File: config.mk
export PLATFORM = asap7
export DESIGN_NAME = sim_data_checker_seq_compare
export DESIGN_NICKNAME = d
export VERILOG_FILES = /design/src/rtl/sim_data_checker_pkg.sv /design/src/rtl/sim_data_checker_seq_compare.sv
export SDC_FILE = /design/constraint.sdc
export NUM_CORES = 1
export LEC_CHECK = 0
export BUFFER_PORTS_ARGS = -buffer_cell BUFx2_ASAP7_75t_R
export CAP_MARGIN = 10
export CORE_MARGIN = 1
export CORE_UTILIZATION = 54
export CORNER = BC
export CTS_CLUSTER_SIZE = 28
export DETAILED_ROUTE_END_ITERATION = 6
export HOLD_SLACK_MARGIN = 8.0
export PLACE_DENSITY = 0.9
export SLEW_MARGIN = 20
export SYNTH_ARGS = -nofsm -noshare
export SYNTH_HDL_FRONTEND = slang
export SYNTH_SLANG_ARGS = --single-unit
File: constraint.sdc
# times in ps, capacitances in fF
create_clock -name clk -period 210 [get_ports clk]
set_input_delay 0 -clock clk [delete_from_list [all_inputs] [get_ports clk]]
set_output_delay 0 -clock clk [all_outputs]
set_load 1 [all_outputs]
File: src/rtl/sim_data_checker_pkg.sv
// Shared types, widths and helpers for the sequential data checker.
package sim_data_checker_pkg;

  localparam int DATA_W = 32;

  typedef enum logic [1:0] {
    IDLE       = 2'd0,
    WAIT_FIRST = 2'd1,
    CHECK      = 2'd2,
    DONE       = 2'd3
  } state_e;

  // Increment that sticks at max; narrower counters pass a zero-extended max.
  function automatic logic [DATA_W-1:0] sat_inc(input logic [DATA_W-1:0] v,
                                                input logic [DATA_W-1:0] max);
    return (v >= max) ? max : v + 1'b1;
  endfunction

endpackage

File: src/rtl/sim_data_checker_seq_compare.sv
// Holds the expected next word and compares the incoming word against it.
// The first word after (re)sync is compared against START_VALUE instead,
// and only when strict start checking is on.
module sim_data_checker_seq_compare
  import sim_data_checker_pkg::*;
#(
  parameter logic [DATA_W-1:0] START_VALUE  = 32'd1,
  parameter bit                STRICT_START = 1'b1
) (
  input  logic              clk,
  input  logic              rst,
  input  logic              flush,     // drop the expected value (Clear / Enable low)
  input  logic              load,      // a word is being accepted this cycle
  input  logic              first,     // this word seeds the sequence
  input  logic [DATA_W-1:0] data_in,
  output logic              mismatch,
  output logic [DATA_W-1:0] ref_val,   // value the word was compared against
  output logic [DATA_W-1:0] nxt_exp
);

  logic [DATA_W-1:0] expected;

  // Plain 32-bit add: FFFF_FFFF + 1 wraps to 0, which is the generator's wrap.
  assign nxt_exp  = data_in + 1'b1;
  assign ref_val  = first ? START_VALUE : expected;
  assign mismatch = first ? (STRICT_START && (data_in != START_VALUE))
                          : (data_in != expected);

  // Always resync to the received word so a single bad word costs at most two errors.
  always_ff @(posedge clk) begin
    if (rst || flush) expected <= '0;
    else if (load)    expected <= nxt_exp;
  end

endmodule

---- After elaboration in Yosys (flattened, before gate mapping) ----
Cells that the tools add are included.
operators by class
  add/sub/neg operators ................... 1
  equality and inequality tests ........... 2
  mux-type cells .......................... 2
  reduce and logical (&&, ||, !) cells .... 1
operators with widths
  cell                     count
  $add A32 B1 Y32 const B  1
  $mux W32                 1
  $ne A32 B1 Y1 const B    1
  $ne A32 B32 Y1           1
  $logic_or A1 B1 Y1       1
  $mux W1                  1
word-level totals
  flip-flop bits (word level) ............. 32
  input bits .............................. 37

---- Depth between registers and ports, before layout ----
Gate-level depths: netlist of the first run.
  depth after elaboration ................. 2
  mapped depth ............................ 8

---- Worst setup path before layout of the first run ----
No wires, ideal clock.
  kind .................................... input to register
  start point ............................. input port data_in[0]
  end point ............................... register expected[26]
  library setup time ...................... 10.1 ps
  data arrival time ....................... 178.8 ps
  required time ........................... 199.9 ps
  setup slack ............................. 21.1 ps
  stages on the path ...................... 7
  buffers on the path ..................... 1
  cells stage by stage .................... BUFx3 AND4x2 AND5x1 AND5x1 AND2x2 XNOR2x2 OA211x2
between the ends
  cells in the longest elaborated chain, start to end .. 1
ends and longest elaborated chain
  element               RTL line                            RTL
  from (decl)           sim_data_checker_seq_compare.sv:15  input logic [DATA_W-1:0] data_in,
  $add A32 B1 Y32       sim_data_checker_seq_compare.sv:24  assign nxt_exp = data_in + 1'b1;
  net nxt_exp[26]       sim_data_checker_seq_compare.sv:18  output logic [DATA_W-1:0] nxt_exp
  to (signal assigned)  sim_data_checker_seq_compare.sv:32  else if (load) expected <= nxt_exp;
  to (decl)             sim_data_checker_seq_compare.sv:21  logic [DATA_W-1:0] expected;
The timed path passes the listed nets, and every way through them passes these cells.
A chain may end at the register's enable or synchronous reset.

---- Worst setup path in the final report of the first run ----
  start point ............................. register expected[14]
  end point ............................... output port mismatch
between the ends
  cells in the longest elaborated chain, start to end .. 2
ends and longest elaborated chain
  element         RTL line                            RTL
  $ne A32 B32 Y1  sim_data_checker_seq_compare.sv:27  : (data_in != expected);
  $mux W1         sim_data_checker_seq_compare.sv:26  assign mismatch = first ? (STRICT_START && (data_in != START_VALUE))
  to (decl)       sim_data_checker_seq_compare.sv:16  output logic mismatch,
No other way between the ends.

==> summary.md, run 1 <==
| Metric | Value |
|---|---|
| DR pass1 iterations | `4` |
| First-pass GRT wire length | `1.71 mm` |
| Final Cycle Share | `105%` |
| CP endpoint kind | `output port` |
| M3 WL post-DR | `507 µm` |
| Req. time, crit path | `210 ps` |
| Post-synth top cells | `42 x OA211x2, 33 x INVx1, 32 x DFFHQNx1, 32 x NAND2x1, 32 x NOR2x1` |
| Yosys cell types | `28` |
| Chip height | `10.9 µm` |
| DR WL M4 | `135 µm` |
| Most flop-heavy register | `expected` |
| Adder-Cell Fraction of Synth Area | `0%` |
| Global Route Usage Sum | `10.9%` |
| DIE AREA | `119 µm²` |
| Power Density | `12300 nW/µm²` |
| R2R setup slack | `109 ps` |
| # rows | `32` |
| Worst path top cell family by delay | `simple AND/OR/NAND/NOR gates` |
| Top_reg_cell synth | `DFFHQNx1` |
| Unrepaired setup endpoints after global routing | `yes` |
| Share of the synthesized area in the top cell type | `21.7%` |
| Setup WS post-layout | `-10.9 ps` |
| Crit-path max FO | `4` |
| Crit path buf inv count | `1` |
| Crit path DAT | `221 ps` |
| Synth warn | `1` |
| Max-cap violations | `0` |
| Skew final | `0 ps` |
| Fraction of layout cells with a size suffix above 1 | `54.6%` |
| Area of the mapped netlist | `43.0 µm²` |
| Antenna-violating nets left | `0` |
| Fin. max-slew vios | `0` |
| Largest family of logic cells by synthesized area | `simple AND/OR/NAND/NOR gates` |
| Slowest library cell on the worst path | `DFFHQNx1` |
| Htree depth | `2` |
| Initial DRC Count | `120` |
| Total inserted antenna cells | `0` |
| DRC Markers | `0` |
| Setup TNS | `-10.9 ps` |
| Syn Inst Count | `363` |
| XOR/XNOR share of the synthesized area | `17.6%` |
| M2 WL | `369 µm` |
| Post-Syn Nets | `400` |
| Final Hold Fails | `0` |
| Ranking of synthesized cells by area | `DFFHQNx1 22%, XNOR2x2 12%, OA211x2 11%` |
| PortBufs | `101` |
| Crit Path Class | `reg2out` |
| Yosys top cell by area | `DFFHQNx1` |
| Io pins | `102` |
| Yosys reg bits | `32` |
| Top Registers | `expected (32)` |
| Fill count | `417` |
| Simple-gate portion of the synthesized area | `31.1%` |
| Top Layer Used | `M5` |
| Register area share after synthesis | `21.7%` |
| Hold Crit Class | `in2reg` |
| Clock Path Buffers | `2` |
| Max FFs per register | `32` |
| Final setup fails | `1` |
| CP peak stage delay | `50 ps` |
| Vias in the first global route | `3678` |
| Final WL | `1.08 mm` |
| Post-Layout Cell Count | `538` |
| Fin crit period | `221 ps` |
| Dpl hpwl | `872 µm` |
| Most common cell in the netlist | `OA211x2` |
| Crit-path cells | `XOR2x2, AND3x1, OAI22x1, AO221x1, OR5x1, BUFx3` |
| DR vias/cell | `7.23` |
| Core box area | `76.5 µm²` |
| Pleak | `36.0 nW` |
| Clk slew on worst S/H paths | `26 ps` |
| Clk root buf | `BUFx2` |
| Synth async-reset ratio | `0%` |
| Placed cell count | `518` |
| Worst-margin pin slew | `135 ps` |
| Status | `finished, violations left` |
| GP Congestion | `0.577` |
| Failing checks | `setup timing` |
| Maximum VDD drop | `4.40 mV` |
| Fmax | `4.53 GHz` |
| Area Overhead vs Synth | `24.6%` |
| Clock tree sinks | `32` |
| Final #Nets | `510` |
| Routed length per instance | `2.01 µm` |
| Skew-Pair Late Insertion Delay | `39 ps` |
| Starting Density | `56.2%` |
| CTS tree | `built` |
| Post-Syn Area per Cell | `0.118 µm²` |
| Die X | `10.9 µm` |
| Total gr overflow | `0` |
| Via count | `3888` |
| Largest net degree at the start of global routing | `34` |
| Compound-gate portion of the synthesized area | `22.3%` |
| Max-slew headroom | `57.7%` |
| Num CTS Buffers | `5` |
| Startpoint Class | `register` |
[final timing paths]
path / depth (start not counted) / from / end
setup / recovery: 6 / expected[14] / mismatch
hold / removal: 5 / data_in[31] / expected[31]
hold reg to reg: 2 / expected[25] / expected[25]
setup reg to reg: 3 / expected[19] / expected[19]
[stage by stage]
stage	cell area (µm²)	utilization (%)	hold slack [ps]	power (mW)	setup WS [ps]
2_1_floorplan	43.0	-	11.1	0.403	21.1
3_3_place_gp	51.6	67.5	26.2	0.464	11.4
3_5_place_dp	51.6	67.5	26.9	0.466	9.10
4_1_cts	53.5	69.9	8.30	0.658	-10.0
5_1_grt	53.6	70.0	8.97	0.674	-16.2
6_report	53.6	70.0	8.82	0.659	-10.9
[power breakdown]
part,switching [mW],internal [mW]
sequential,0.0131,0.240
combinational,0.0977,0.113
clock,0.0881,0.108
[cell usage in the layout (no fill, tap or decap)]
master | synthesis | layout
NOR2x1 | 32 | 32
NAND2x1 | 32 | 32
BUFx3 | 7 | 14
AO221x1 | 1 | 1
OR3x1 | 3 | 3
AND5x2 | 1 | 1
INVx1 | 33 | 33
OAI22x1 | 6 | 6
XNOR2x2 | 31 | 31
AND5x1 | 9 | 9
AO22x1 | 2 | 2
AND4x2 | 3 | 3
AO21x1 | 17 | 17
OR2x2 | 1 | 1
BUFx6f | 1 | 3
OA21x2 | 13 | 13
XNOR2x1 | 1 | 1
AOI21x1 | 5 | 5
OR4x1 | 3 | 3
OA211x2 | 42 | 42
BUFx4f | 0 | 1
BUFx2 | 12 | 111
DFFHQNx1 | 32 | 32
AND2x2 | 21 | 21
AND3x1 | 27 | 27
BUFx12 | 0 | 2
XOR2x2 | 15 | 15
OR5x1 | 1 | 1
AND4x1 | 11 | 11
INVx2 | 1 | 1
[cell type report]
type	instances	area [µm²]	area share [%]
Multi-Input combinational cell	277	30.5	57.0
Tap cell	64	1.87	3.48
Sequential cell	32	9.33	17.4
Clock buffer	8	0.948	1.77
Timing Repair Buffer	123	9.39	17.5
Inverter	34	1.50	2.80
[logic make-up after synthesis]
| kind of cell | count (synthesis) |
|---|---|
| AND/OR/NAND/NOR | 144 |
| flip-flops | 32 |
| XOR/XNOR | 47 |
| buffers and inverters | 54 |
| AO/OA/AOI/OAI | 86 |
[routing by layer]
metal  global-route usage, %  vias up
M7                         0        -
M6                         0        0
M4                      3.32       64
M1                         -     1487
M5                      4.69        0
M3                      21.3      326
M2                      23.9     2011
[worst min-delay path, delay by kind of cell]
family / cells / cell delay (ps)
xor+xnor: 1 / 7
buf+inv: 3 / 31
compound gates: 1 / 22
[what timing repair did]
item	CTS	global route
setup endpoints to repair	1	1
hold buffers	6	0
hold endpoints to repair	4	0
resized for setup	1	0
pin swaps	0	1
setup buffers	5	1
(Power assumes the default switching activity.)
==> run 2: changes to the inputs <==
- PLACE_DENSITY: 0.9 -> not set
- PLACE_DENSITY_LB_ADDON: not set -> 0.08
- SKIP_LAST_GASP: not set -> 1
==> run 2 against run 1 <==
The flow still finishes with violations (setup timing). Power down 8.8%. Register-to-register slack got worse by 10 ps. Critical path depth rose by 1. Routed wire length up 0.37%. First-iteration DRC count fell by 55%. Final cell count down 0.37%. Hold slack better by 0.65 ps. Critical path type unchanged. Largest power group unchanged.
==> summary.md, run 2 (synthesis results as in run 1) <==
| Metric | Value |
|---|---|
| Total inserted antenna cells | `0` |
| Most flop-heavy register | `expected` |
| Failing checks | `setup timing` |
| Req. time, crit path | `210 ps` |
| Vias in the first global route | `3599` |
| Initial DRC Count | `54` |
| Crit-path max FO | `4` |
| Fraction of layout cells with a size suffix above 1 | `54.9%` |
| Power Density | `11300 nW/µm²` |
| Final core occ | `69.3%` |
| DRC Markers | `0` |
| Crit path DAT | `219 ps` |
| Final WL | `1.08 mm` |
| Placed cell count | `520` |
| Worst-margin pin slew | `135 ps` |
| Final setup fails | `1` |
| Dpl hpwl | `875 µm` |
| Clk slew on worst S/H paths | `25 ps` |
| Starting Density | `56.2%` |
| Post-DP Area | `51.7 µm²` |
| Max-slew headroom | `58.0%` |
| Num CTS Buffers | `5` |
| CP endpoint kind | `output port` |
| Final Cycle Share | `104%` |
| DR vias/cell | `7.07` |
| Core box area | `76.5 µm²` |
| DIE AREA | `119 µm²` |
| Final Hold Fails | `0` |
| Total gr overflow | `0` |
| M2 WL | `414 µm` |
| Most frequent cells in the layout | `112 x BUFx2, 42 x OA211x2, 33 x INVx1` |
| Design area | `53.0 µm²` |
| Chip height | `10.9 µm` |
| Fill count | `485` |
| Global Route Usage Sum | `11.0%` |
| Area Overhead vs Synth | `23.4%` |
| Clock Path Buffers | `2` |
| Status | `finished, violations left` |
| Max FFs per register | `32` |
| R2R depth | `4` |
| Hold Crit Class | `in2reg` |
| Min-Delay Path Depth | `5` |
| Setup WS post-layout | `-8.50 ps` |
| Routed length per instance | `2.02 µm` |
| Unrepaired setup endpoints after global routing | `yes` |
| First-pass GRT wire length | `1.71 mm` |
| PortBufs | `101` |
| Top Registers | `expected (32)` |
| M3 WL post-DR | `507 µm` |
| Skew final | `0 ps` |
| Final #Nets | `508` |
| Startpoint Class | `register` |
| Fmax | `4.58 GHz` |
| Fin crit period | `219 ps` |
| Post-Place Setup Slack | `10.4 ps` |
| Pleak | `35.4 nW` |
| Die X | `10.9 µm` |
| Crit Path Class | `reg2out` |
| Clk root buf | `BUFx2` |
| # rows | `32` |
| Post-Layout Cell Count | `536` |
| Clock tree sinks | `32` |
| Largest net degree at the start of global routing | `59` |
| Most common cell after layout, fill and taps aside | `BUFx2` |
| Fin. max-slew vios | `0` |
| Skew-Pair Late Insertion Delay | `38 ps` |
| Htree depth | `2` |
| Maximum VDD drop | `2.83 mV` |
| CTS tree | `built` |
| Antenna-violating nets left | `0` |
| DR pass1 iterations | `4` |
| Io pins | `102` |
| GP Congestion | `0.583` |
| Via count | `3789` |
| Max-cap violations | `0` |
| Final hold slack | `9.46 ps` |
| DR WL M4 | `108 µm` |
run 2: cell types whose count changed in the layout (fill, tap and decap cells not counted), sizes merged:
| cell | previous run | this run |
|---|---|---|
| BUF | 131 | 129 |
run 2: layer usage:
layer | vias up | GRT usage [%] | part of all wire (%)
M3 | 249 | 21.3 | 47
M4 | 64 | 3.46 | 10
M5 | 0 | 4.04 | 5.0
M6 | 0 | 0 | 0
M1 | 1483 | - | -
M7 | - | 0 | 0
M2 | 1993 | 24.8 | 38
run 2: final timing paths:
path / slack [ps] / start / end
hold / removal: 9 / data_in[31] / expected[31]
setup / recovery: -9 / expected[19] / mismatch
setup reg to reg: 98 / expected[14] / expected[14]
hold reg to reg: 61 / expected[25] / expected[25]
run 2: worst max-delay path, cell delays in order, from the launching register on:
cell and delay [ps]:
DFFHQNx2 53, NOR2x1 13, AND2x2 17, OA211x2 21, OAI22x1 8, OR4x1 27, OR5x1 26, BUFx2 15
run 2: area by class of cell:
type | count | area, µm² | share of cell area (%)
clock buffer | 8 | 0.627 | 1.18
inverter | 34 | 1.50 | 2.83
multi-input combinational | 277 | 30.5 | 57.5
sequential | 32 | 9.36 | 17.6
tap | 64 | 1.87 | 3.52
timing repair buffer | 121 | 9.17 | 17.3
run 2: stage by stage:
step | TNS, ps | total power [mW]
CTS | -9.69 | 0.601
global route | -15.2 | 0.617
global placement | 0 | 0.466
finish | -8.50 | 0.601
floorplan | 0 | 0.403
detailed placement | 0 | 0.468
run 2: what timing repair did:
action,in CTS,in global routing
hold buffers,4,0
setup endpoints to repair,1,1
hold endpoints to repair,4,0
setup buffers,1,3
gates resized for setup,0,2
pin swaps,0,1
gates cloned,0,0
run 2: report_power, final:
| group | switching [mW] | internal, mW |
|---|---|---|
| Sequential | 0.0132 | 0.240 |
| Clock | 0.0831 | 0.0555 |
| Combinational | 0.0972 | 0.113 |
| Total | 0.193 | 0.408 |
==> run 3: changes to the inputs <==
- CORE_ASPECT_RATIO: not set -> 1.4
- SETUP_SLACK_MARGIN: not set -> 20.0
==> run 3 against run 2 <==
The run still ends with setup timing unresolved. Sequential cell count stayed put. Power is 0.15% lower. Non-clock buffer count is 1 higher. Clock power hardly changed. First-iteration DRC count is 37% higher. Via count is 1.4% higher. Core utilization is 0.14 points higher. Largest cell class unchanged.
==> summary.md, run 3 (synthesis results as in run 1) <==
| Metric | Value |
|---|---|
| Status | `finished, violations left` |
| Failing checks | `setup timing` |
| Most common cell after layout, fill and taps aside | `BUFx2` |
| Routed length per instance | `1.99 µm` |
| Clock Path Buffers | `2` |
| Max-cap violations | `0` |
| Final WL | `1.09 mm` |
| Total gr overflow | `0` |
| Pleak | `35.3 nW` |
| Dpl hpwl | `876 µm` |
| Final setup fails | `1` |
| Htree depth | `2` |
| Worst hold start | `data_in[30]` |
| Startpoint Class | `register` |
| Crit Path Class | `reg2out` |
| Power Density | `11200 nW/µm²` |
| Psw | `0.192 mW` |
| Clock power frac | `22.6%` |
| CTS tree | `built` |
| DR vias/cell | `7.01` |
| DIE AREA | `120 µm²` |
| Max FFs per register | `32` |
| Critical path startpoint | `expected[17]` |
| # rows | `38` |
| Final Cycle Share | `105%` |
| Core box area | `77.0 µm²` |
| Fraction of layout cells with a size suffix above 1 | `54.7%` |
| Max-slew headroom | `58.2%` |
| Final Hold Fails | `0` |
| Clk root buf | `BUFx2` |
| Power Internal | `0.408 mW` |
| Fill count | `483` |
| Die X | `9.54 µm` |
| Crit-path max FO | `4` |
| Maximum VDD drop | `3.61 mV` |
| Switching share of power | `32.0%` |
| Io pins | `102` |
| R2R setup slack | `109 ps` |
| Starting Density | `55.8%` |
| Top Registers | `expected (32)` |
| Area Overhead vs Synth | `24.5%` |
| Crit path DAT | `220 ps` |
| Flop pwr share | `42.1%` |
| Most frequent cells in the layout | `114 x BUFx2, 42 x OA211x2, 33 x INVx1` |
| Total inserted antenna cells | `0` |
| RR Endpoint | `expected[12]` |
| Num CTS Buffers | `5` |
| Skew final | `0 ps` |
| Fin crit period | `220 ps` |
| R2R depth | `3` |
| Global Route Usage Sum | `11.0%` |
| Hold Crit Endpoint | `expected[30]` |
| CP endpoint kind | `output port` |
| Chip height | `12.6 µm` |
| Initial DRC Count | `74` |
| Most flop-heavy register | `expected` |
| Final core occ | `69.5%` |
| Antenna-violating nets left | `0` |
| Hold Crit Class | `in2reg` |
| DRC Markers | `0` |
| Largest net degree at the start of global routing | `37` |
| Final #Nets | `509` |
| Skew-Pair Late Insertion Delay | `38 ps` |
| Logic pwr share | `35.3%` |
| Min-Delay Path Depth | `4` |
| Via count | `3841` |
| Worst-margin pin slew | `134 ps` |
| PortBufs | `101` |
| DR pass1 iterations | `4` |
| Setup TNS | `-10.2 ps` |
| Setup WS post-layout | `-10.2 ps` |
| Clock tree sinks | `32` |
| Unrepaired setup endpoints after global routing | `yes` |
| RR Startpoint | `expected[12]` |
| Fmax | `4.54 GHz` |
| Req. time, crit path | `210 ps` |
| GP Congestion | `0.580` |
| Vias in the first global route | `3669` |
| Fin. max-slew vios | `0` |
| First-pass GRT wire length | `1.69 mm` |
| Clk slew on worst S/H paths | `23 ps` |
run 3: stage by stage:
step | hold slack (ps) | setup slack [ps] | power [mW] | std cells | instance area (µm²)
final | 10.1 | -10.2 | 0.601 | 548 | 53.5
after global routing | 8.57 | -17.6 | 0.617 | 548 | 53.5
after CTS | 8.85 | -9.98 | 0.602 | 548 | 53.5
after detailed placement | 26.7 | 10.3 | 0.468 | 531 | 52.1
after global placement | 26.8 | 11.8 | 0.467 | 531 | 52.1
after floorplan | 11.1 | 21.1 | 0.403 | 363 | 43.0
run 3: worst max path at each step:
stage,endpoint,depth (start not counted)
2_1_floorplan,expected[26],7
3_3_place_gp,expected[28],7
3_5_place_dp,expected[28],7
4_1_cts,mismatch,6
5_1_grt,mismatch,6
6_report,mismatch,7
run 3: area by class of cell:
cell class / instances / area (µm²) / area share (%)
Sequential cell: 32 / 9.35 / 17.5
Inverter: 34 / 1.50 / 2.81
Clock buffer: 7 / 0.598 / 1.12
Timing Repair Buffer: 122 / 9.32 / 17.4
Multi-Input combinational cell: 277 / 30.5 / 57.0
Tap cell: 76 / 2.22 / 4.14
run 3: power groups by stage:
stage | registers (mW) | logic [mW] | clock network [mW]
global placement | 0.262 | 0.205 | 0
detailed placement | 0.262 | 0.207 | 0
global route | 0.254 | 0.220 | 0.143
CTS | 0.253 | 0.212 | 0.137
floorplan | 0.261 | 0.143 | 0
finish | 0.253 | 0.212 | 0.136
run 3: worst max-delay path, cell delays in order, from the launching register on:
cell,delay (ps)
DFFHQNx1,49
NOR2x1,13
AND2x2,17
OA211x2,20
OAI22x1,10
AO221x1,27
OR5x1,30
BUFx2,15
run 3: timing repair:
| action | CTS | global route |
|---|---|---|
| pin swaps | 1 | 1 |
| hold buffers | 8 | 0 |
| hold endpoints to repair | 3 | 0 |
| endpoints found under the setup margin | 1 | 1 |
| resized for setup | 0 | 1 |
| setup buffers | 2 | 0 |
run 3: layer usage:
layer | wire, µm | vias to the layer above | global-route usage [%] | share of wire, %
M7 | 0 | - | 0 | 0
M6 | 0 | 0 | 0 | 0
M5 | 45 | 0 | 3.59 | 4.1
M4 | 116 | 58 | 3.96 | 11
M3 | 569 | 245 | 24.2 | 52
M2 | 357 | 2054 | 21.1 | 33
M1 | - | 1484 | - | -
